## src/rtl/xor_seq_pkg.sv

```systemverilog
// rtl/xor_seq_pkg.sv - shared types, constants and helpers for the XOR vector sequencer
package xor_seq_pkg;

    typedef enum logic [1:0] {
        IDLE   = 2'd0,
        SETTLE = 2'd1,
        SAMPLE = 2'd2,
        DONE   = 2'd3
    } seq_state_t;

    localparam int         NUM_VECTORS = 16;
    localparam logic [3:0] LAST_INDEX  = 4'd15;

    // Reflected binary Gray code of a 4-bit index
    function automatic logic [3:0] bin2gray(input logic [3:0] bin);
        return bin ^ (bin >> 1);
    endfunction

endpackage

```

## src/rtl/xor_seq_settle_timer.sv

```systemverilog
// rtl/xor_seq_settle_timer.sv - settle-time down-counter with load and expire
module xor_seq_settle_timer #(
    parameter int SETTLE_CYCLES = 2
) (
    input  logic clk,
    input  logic reset,
    input  logic load,
    input  logic run,
    output logic expired
);

    if (SETTLE_CYCLES < 1 || SETTLE_CYCLES > 15) begin : g_bad_settle
        $error("SETTLE_CYCLES must be in 1..15");
    end

    localparam logic [3:0] LOAD_VAL = 4'(SETTLE_CYCLES - 1);

    logic [3:0] count;

    // Load SETTLE_CYCLES-1 on entry to a vector, then count down while settling
    always_ff @(posedge clk) begin
        if (reset) begin
            count <= '0;
        end else if (load) begin
            count <= LOAD_VAL;
        end else if (run && count != 4'd0) begin
            count <= count - 4'd1;
        end
    end

    // Expired on the last settle cycle of the current vector
    assign expired = (count == 4'd0);

endmodule

```

## src/rtl/xor_vector_sequencer.sv

```systemverilog
// rtl/xor_vector_sequencer.sv - exhaustive 4-input XOR checker; XOR_SEQ_GRAY_ORDER_EN selects Gray vector order
module xor_vector_sequencer
    import xor_seq_pkg::*;
#(
    parameter int SETTLE_CYCLES = 2,
    parameter int ERR_W         = 5
) (
    input  logic             clk,
    input  logic             reset,
    input  logic             start,
    output logic             a,
    output logic             b,
    output logic             c,
    output logic             d,
    input  logic             e,
    output logic             busy,
    output logic             done,
    output logic             pass,
    output logic [ERR_W-1:0] err_count,
    output logic [3:0]       first_err_vec,
    output logic             first_err_valid
);

    if (ERR_W < 5) begin : g_bad_err_w
        $error("ERR_W must be at least 5 to hold a count of 16");
    end

    seq_state_t state;
    logic [3:0] vec;
    logic [3:0] drive_vec;
    logic       timer_load;
    logic       timer_expired;
    logic       mismatch;

`ifdef XOR_SEQ_GRAY_ORDER_EN
    assign drive_vec = bin2gray(vec);
`else
    assign drive_vec = vec;
`endif

    // Reload the settle timer whenever a new vector begins
    assign timer_load = ((state == IDLE || state == DONE) && start)
                      || (state == SAMPLE && vec != LAST_INDEX);

    // Gate output compared against parity of what is actually being driven
    assign mismatch = (e != (a ^ b ^ c ^ d));

    xor_seq_settle_timer #(
        .SETTLE_CYCLES(SETTLE_CYCLES)
    ) u_settle_timer (
        .clk    (clk),
        .reset  (reset),
        .load   (timer_load),
        .run    (state == SETTLE),
        .expired(timer_expired)
    );

    // Sweep FSM with all outputs registered
    always_ff @(posedge clk) begin
        if (reset) begin
            state           <= IDLE;
            vec             <= '0;
            {a, b, c, d}    <= 4'b0000;
            busy            <= 1'b0;
            done            <= 1'b0;
            pass            <= 1'b0;
            err_count       <= '0;
            first_err_vec   <= '0;
            first_err_valid <= 1'b0;
        end else begin
            case (state)
                IDLE: begin
                    if (start) begin
                        vec             <= '0;
                        err_count       <= '0;
                        first_err_vec   <= '0;
                        first_err_valid <= 1'b0;
                        busy            <= 1'b1;
                        done            <= 1'b0;
                        pass            <= 1'b0;
                        state           <= SETTLE;
                    end
                end
                SETTLE: begin
                    {a, b, c, d} <= drive_vec;
                    busy         <= 1'b1;
                    if (timer_expired) begin
                        state <= SAMPLE;
                    end
                end
                SAMPLE: begin
                    if (mismatch) begin
                        err_count <= err_count + ERR_W'(1);
                        if (!first_err_valid) begin
                            first_err_vec   <= {a, b, c, d};
                            first_err_valid <= 1'b1;
                        end
                    end
                    if (vec == LAST_INDEX) begin
                        state <= DONE;
                    end else begin
                        vec   <= vec + 4'd1;
                        state <= SETTLE;
                    end
                end
                DONE: begin
                    {a, b, c, d} <= 4'b0000;
                    if (start) begin
                        vec             <= '0;
                        err_count       <= '0;
                        first_err_vec   <= '0;
                        first_err_valid <= 1'b0;
                        busy            <= 1'b1;
                        done            <= 1'b0;
                        pass            <= 1'b0;
                        state           <= SETTLE;
                    end else begin
                        busy <= 1'b0;
                        done <= 1'b1;
                        pass <= (err_count == '0);
                    end
                end
                default: state <= IDLE;
            endcase
        end
    end

endmodule

```

## config.mk

```make
export PLATFORM = asap7
export DESIGN_NAME = xor_vector_sequencer
export DESIGN_NICKNAME = d
export VERILOG_FILES = /design/src/rtl/xor_seq_pkg.sv /design/src/rtl/xor_seq_settle_timer.sv /design/src/rtl/xor_vector_sequencer.sv
export SDC_FILE = /design/constraint.sdc
export NUM_CORES = 1
export LEC_CHECK = 0
export BUFFER_PORTS_ARGS = -buffer_cell BUFx4_ASAP7_75t_R
export CORE_MARGIN = 1
export CORE_UTILIZATION = 35
export CORNER = BC
export DETAILED_ROUTE_END_ITERATION = 10
export SYNTH_ARGS = -nofsm -noshare
export SYNTH_HDL_FRONTEND = slang
export SYNTH_SLANG_ARGS = --single-unit
export TNS_END_PERCENT = 30
```

## constraint.sdc

```tcl
# times in ps, capacitances in fF
create_clock -name clk -period 158 [get_ports clk]
set_input_delay 15.8 -clock clk [delete_from_list [all_inputs] [get_ports clk]]
set_output_delay 15.8 -clock clk [all_outputs]
set_load 1 [all_outputs]
```

==> results_dict.tcl, run 1 <==
set metrics [dict create \
    status "finished with violations" \
    violations "negative setup slack" \
    cp-start-kind "flip-flop" \
    cp_slowest_cell "DFFHQNx1" \
    ir_drop_v 0.004921 \
    intPower_mw 0.3661 \
    slew_violations 0 \
    drc 0 \
    antenna_cells 0 \
    layout_min_cycle_time_ps 174.3 \
    gp_congestion 0.5395 \
    fp.dieH_um 9.804 \
    fin_skew_ps 3.919 \
    hold_violations 0 \
    portBuffers 20 \
    async_flop_share_pct 0 \
    syn_nets 174 \
    synth_seq_area_share_pct 36.94 \
    clock_power_share_pct 21.7 \
    slew_headroom_pct 78.27 \
    seqPwrFrac_pct 52.3 \
    ys_ff_latch 27 \
    synth.avg_cell_area_sq_um 0.1254 \
    floorplan.die_area_sq_um 96.12 \
    path_buf_inv 0 \
    synthTopCellsByArea "DFFHQNx1 (37%), OA21x2 (8.1%), OR3x1 (5.3%)" \
    cp_max_fo 9 \
    crit_chain "XNOR2x1, XNOR2x1, XNOR2x2, AND4x1, OA21x2" \
    cts_hold_buf 0 \
    synth_flop_cell "DFFHQNx1" \
    crit_top_cell "XNOR2x1" \
    synth_top_area_share_pct 36.94 \
    clkTransAtPathRegs_ps 34 \
    cts_tree "done" \
    worstHoldStart "reset" \
    nets 218 \
    wl_um 428 \
    drv_cap 0 \
    clock.fmax_ghz 5.736 \
    hp-class "input port to flip-flop" \
    end_kind "flip-flop" \
    post-dp-hpwl_um 326.3 \
    grt_pass1_wl_um 713 \
    setup_viol 12 \
    grt_remaining_overflow 0 \
    drt_pass1_iterations 2 \
    drt-vias-per-instance 6.230 \
    switching_share_pct 29.77 \
    synth_cells 170 \
    wl_m3_um 210 \
    cts_sinks 27 \
    drt_iter0_drc 19 \
    synth_cell_types 30 \
    num_vias 1676 \
    finalCritPeriodShare_pct 110.3 \
    root_buffer "BUFx2" \
    area_delta_synth_final_pct 28.04 \
    syn-cell-area_sq_um 21.32 \
    p_sw_mw 0.1552 \
    worst_slack_ps -16.35 \
    die_x_um 9.804 \
    arrival_ps 205 \
    ys_warn_count 1 \
    rows 28 \
    wirelength_m2_um 171 \
    track_usage_pct 5.655 \
    hold_ws_ps 7.094 \
    max_stage_delay_ps 47 \
    drive_gt1_share_pct 44.60 \
    worst_slew_pin_slew_ps 69.54 \
    fin_area_sq_um 27.29 \
    ctsLongestPathBuffers 2 \
    dr_wl_m4_um 34 \
    cp.required_ps 188 \
    coreArea_sq_um 58.79 \
    numCtsBuffers 3 \
    routedWlPerCell_um 1.591 \
    insertion_delay_ps 39 \
    ios 21 \
    place_area_sq_um 26.62 \
    start_util_pct 36.26 \
    startpoint "b" \
    final_antenna_net_count 0 \
    leakage_nw 19.23 \
    first_global_vias 1624 \
    r2r_start "b" \
    comb_power_share_pct 26.0 \
    final_core_util_pct 46.43 \
    dp_slack_ps -15.80 \
    grt_max_degree 15 \
    crit_family "XOR/XNOR gates" \
    powerDensity_nw_per_um2 19100 \
    yosysTopAreaCell "DFFHQNx1" \
    rsz0062_at_grt "true" \
    cts-htree-levels 1 \
    criticalPathCategory "flip-flop to flip-flop" \
]
[stage by stage]
stage | setup TNS [ps] | cells | total power [mW]
after floorplan | -93.76 | 170 | 0.3750
after global placement | -114.4 | 264 | 0.4099
after detailed placement | -136.5 | 264 | 0.4122
after CTS | -125.4 | 269 | 0.5209
after global routing | -190.1 | 269 | 0.5347
final | -138.0 | 269 | 0.5214
[power by group through the flow]
stage	combinational (mW)	clock, mW	sequential [mW]
2_1_floorplan	0.0930	0	0.282
3_3_place_gp	0.127	0	0.282
3_5_place_dp	0.130	0	0.283
4_1_cts	0.133	0.116	0.273
5_1_grt	0.141	0.120	0.273
6_report	0.136	0.113	0.273
[final cells by class]
type / count / area (sq um)
clock buffer: 4 / 0.2916
fill: 285 / 31.49
inverter: 27 / 1.239
multi-input combinational: 110 / 11.97
sequential: 27 / 7.873
tap: 56 / 1.633
timing repair buffer: 45 / 4.287
[flip-flops by register name, indices dropped and copies added (netlist names)]
signal	cells
err_count	5
drive_vec	4
first_err_vec	4
u_settle_timer.count	4
state	2
a	1
b	1
busy	1
c	1
d	1
done	1
first_err_valid	1
pass	1
[placed cells by master, fill, tap and decap left out, drive strengths merged]
cell type,netlist,final
DFFHQN,27,27
AND3,11,11
OA21,17,17
BUF,7,49
XOR2,3,4
NAND2,5,5
OAI22,1,1
AOI211,2,2
AO31,1,1
OA211,9,9
AND2,7,7
OR5,1,1
OAI21,4,4
AOI22,1,1
OR4,4,4
AO32,4,4
OA31,1,1
OR2,1,1
INV,27,27
XNOR2,4,4
OR3,13,13
AO21,6,6
AND4,2,2
NOR2,10,10
AOI21,2,2
[cell families (layout without fill, tap and decap cells)]
group	after synthesis	count (layout)	synth area share, %
buf+inv	34	76	8.550
simple gates	54	54	22.98
compound gates	48	48	26.13
xor+xnor	7	8	5.404
flops	27	27	36.94
[repair_timing]
| action | 4_1_cts | 5_1_grt |
|---|---|---|
| cloned | 1 | 0 |
| pin swaps | 2 | 5 |
| setup buffers | 0 | 0 |
| setup endpoints to repair | 13 | 19 |
| resized for setup | 2 | 3 |
[cells in the mapped netlist, drive strengths merged, types with 2 or more instances]
cell	instances
AND2	7
AND3	11
AND4	2
AO21	6
AO32	4
AOI21	2
AOI211	2
BUF	7
DFFHQN	27
INV	27
NAND2	5
NOR2	10
OA21	17
OA211	9
OAI21	4
OR3	13
OR4	4
XNOR2	4
XOR2	3
[per-layer routing]
| layer | global-route usage (%) | up-vias | part of all wire [%] |
|---|---|---|---|
| M4 | 1.885 | 17 | 7.9 |
| M2 | 12.17 | 893 | 40 |
| M5 | 1.747 | 0 | 2.6 |
| M3 | 11.56 | 99 | 49 |
| M1 | - | 667 | - |
| M7 | 0 | - | 0 |
| M6 | 0 | 0 | 0 |
[worst reg2reg max path, stage delays in order (launching register included)]
cell	delay [ps]
DFFHQNx1	47
XNOR2x1	21
XNOR2x1	23
XNOR2x2	34
AND4x1	25
OA21x2	16
[worst paths after layout]
| kind | cells after the start | slack (ps) | end |
|---|---|---|---|
| setup / recovery | 5 | -16 | err_count[1] |
| hold / removal | 3 | 7 | pass |
| setup reg to reg | 5 | -16 | err_count[1] |
| hold reg to reg | 1 | 41 | u_settle_timer.count[3] |
Note: power is estimated with default switching activity, not from simulation.
==> run 2, diff against run 1 <==
- CORE_UTILIZATION: 35 -> 25
- PLACE_DENSITY: default -> 0.4
==> results_dict.tcl, run 2 (synthesis results as in run 1) <==
set metrics [dict create \
    finalCritPeriodShare_pct 109.3 \
    root_buffer "BUFx2" \
    area_delta_synth_final_pct 30.98 \
    cp.depth 5 \
    critPathCapture "err_count[4]" \
    arrival_ps 205 \
    largest_reg_flops 5 \
    fin_skew_ps 2.771 \
    final_core_util_pct 34.14 \
    powerDensity_nw_per_um2 20230 \
    clock.fmax_ghz 5.792 \
    p_sw_mw 0.1619 \
    seq_area_sq_um 7.902 \
    ctsLongestPathBuffers 2 \
    start_util_pct 26.06 \
    slew_headroom_pct 85.05 \
    final_common_cell "DFFHQNx1" \
    slew_violations 0 \
    ir_drop_v 0.004842 \
    num_vias 1634 \
    routedWlPerCell_um 1.649 \
    r2r_slack_ps -15 \
    drive_gt1_share_pct 46.95 \
    floorplan.die_area_sq_um 126.2 \
    path_buf_inv 0 \
    nets 218 \
    drc 0 \
    ios 21 \
    hp-class "input port to flip-flop" \
    cts_sinks 27 \
    criticalPathCategory "flip-flop to flip-flop" \
    multi_input_area_sq_um 12.03 \
    grt_max_degree 16 \
    numCtsBuffers 3 \
    track_usage_pct 4.715 \
    wl_um 460 \
    regMostFlops "err_count" \
    fill_cells 405 \
    crit_family "XOR/XNOR gates" \
    rr_endpoint "err_count[4]" \
    leakage_nw 19.66 \
    setup_viol 13 \
    rsz0062_at_grt "true" \
    cp.required_ps 191 \
    drv_cap 0 \
    hold_violations 0 \
    crit_top_cell "XNOR2x1" \
    cts_tree "done" \
    crit_chain "XNOR2x1, XNOR2x1, XOR2x2, OR5x1, OAI21x1" \
    gp_congestion 0.5053 \
    clkTransAtPathRegs_ps 36 \
    comb_power_share_pct 23.9 \
    clock_power_share_pct 27.3 \
    most-common-layout-cells "DFFHQNx1 (25), BUFx3 (23), INVx1 (22)" \
    grt_pass1_wl_um 751 \
    rows 33 \
    seqPwrFrac_pct 48.8 \
    violations "negative setup slack" \
    die_x_um 11.23 \
    dp_slack_ps -16.14 \
    cp_max_fo 5 \
    r2r_cells 5 \
    drt_iter0_drc 49 \
    drt_pass1_iterations 2 \
    max_stage_delay_ps 48 \
    drt-vias-per-instance 5.857 \
    fp.dieH_um 11.23 \
    r2r_start "b" \
    startpoint "b" \
    coreArea_sq_um 81.79 \
    status "finished with violations" \
    antenna_cells 0 \
    fin_tns_setup_ps -131.8 \
    switching_share_pct 28.65 \
    grt_remaining_overflow 0 \
    worst_slack_ps -14.66 \
    layout_min_cycle_time_ps 172.7 \
    portBuffers 20 \
    final_antenna_net_count 0 \
    hold_ws_ps 6.967 \
    cp-start-kind "flip-flop" \
    cp_slowest_cell "DFFHQNx1" \
    post-dp-hpwl_um 349.1 \
    insertion_delay_ps 39 \
    intPower_mw 0.4030 \
    end_kind "flip-flop" \
    cts-htree-levels 1 \
    first_global_vias 1533 \
    worst_slew_pin_slew_ps 47.85 \
]
[run 2: metrics by stage]
stage	instances	power, mW	area [sq um]
floorplan	170	0.3750	21.32
global placement	272	0.4111	26.74
detailed placement	272	0.4112	26.74
CTS	278	0.5672	27.57
global route	279	0.5829	27.92
finish	279	0.5649	27.92
[run 2: cell type report]
class | count | area share, %
clock buffer | 4 | 1.619
inverter | 27 | 4.543
multi-input combinational | 110 | 43.08
sequential | 27 | 28.30
tap | 66 | 6.893
timing repair buffer | 45 | 15.56
[run 2: tightest hold or removal path, delay by kind of cell]
family,cells,cell delay (ps)
and+or+nand+nor,1,11
buffers and inverters,2,34
[run 2: how the worst min path moves through the flow]
stage                                 start                       to  cells after the start
global route                          reset             drive_vec[2]                      3
finish                                reset          first_err_valid                      3
floorplan                             reset             drive_vec[2]                      2
detailed placement  u_settle_timer.count[3]  u_settle_timer.count[3]                      1
CTS                                   reset             drive_vec[2]                      3
global placement    u_settle_timer.count[3]  u_settle_timer.count[3]                      1
[run 2: repair_timing]
| item | in CTS | in global routing |
|---|---|---|
| setup buffers | 1 | 1 |
| pin swaps | 7 | 9 |
| setup endpoints to repair | 20 | 18 |
| gates cloned | 1 | 0 |
| gates resized for setup | 5 | 7 |
| hold buffers | 0 | 0 |
[run 2: power groups by stage]
stage | clock network, mW | registers (mW) | logic, mW
2_1_floorplan | 0 | 0.282 | 0.0930
3_3_place_gp | 0 | 0.285 | 0.126
3_5_place_dp | 0 | 0.285 | 0.127
4_1_cts | 0.160 | 0.275 | 0.132
5_1_grt | 0.165 | 0.276 | 0.141
6_report | 0.154 | 0.276 | 0.135
[run 2: per-layer routing]
metal / wire length [um] / vias up / share of wire [%] / GRT usage (%)
M1: - / 666 / - / -
M2: 194 / 876 / 42 / 10.72
M6: 0 / 0 / 0 / 0
M7: 0 / - / 0 / 0
M4: 28 / 16 / 6.1 / 1.291
M3: 224 / 76 / 49 / 9.533
M5: 13 / 0 / 2.8 / 1.340
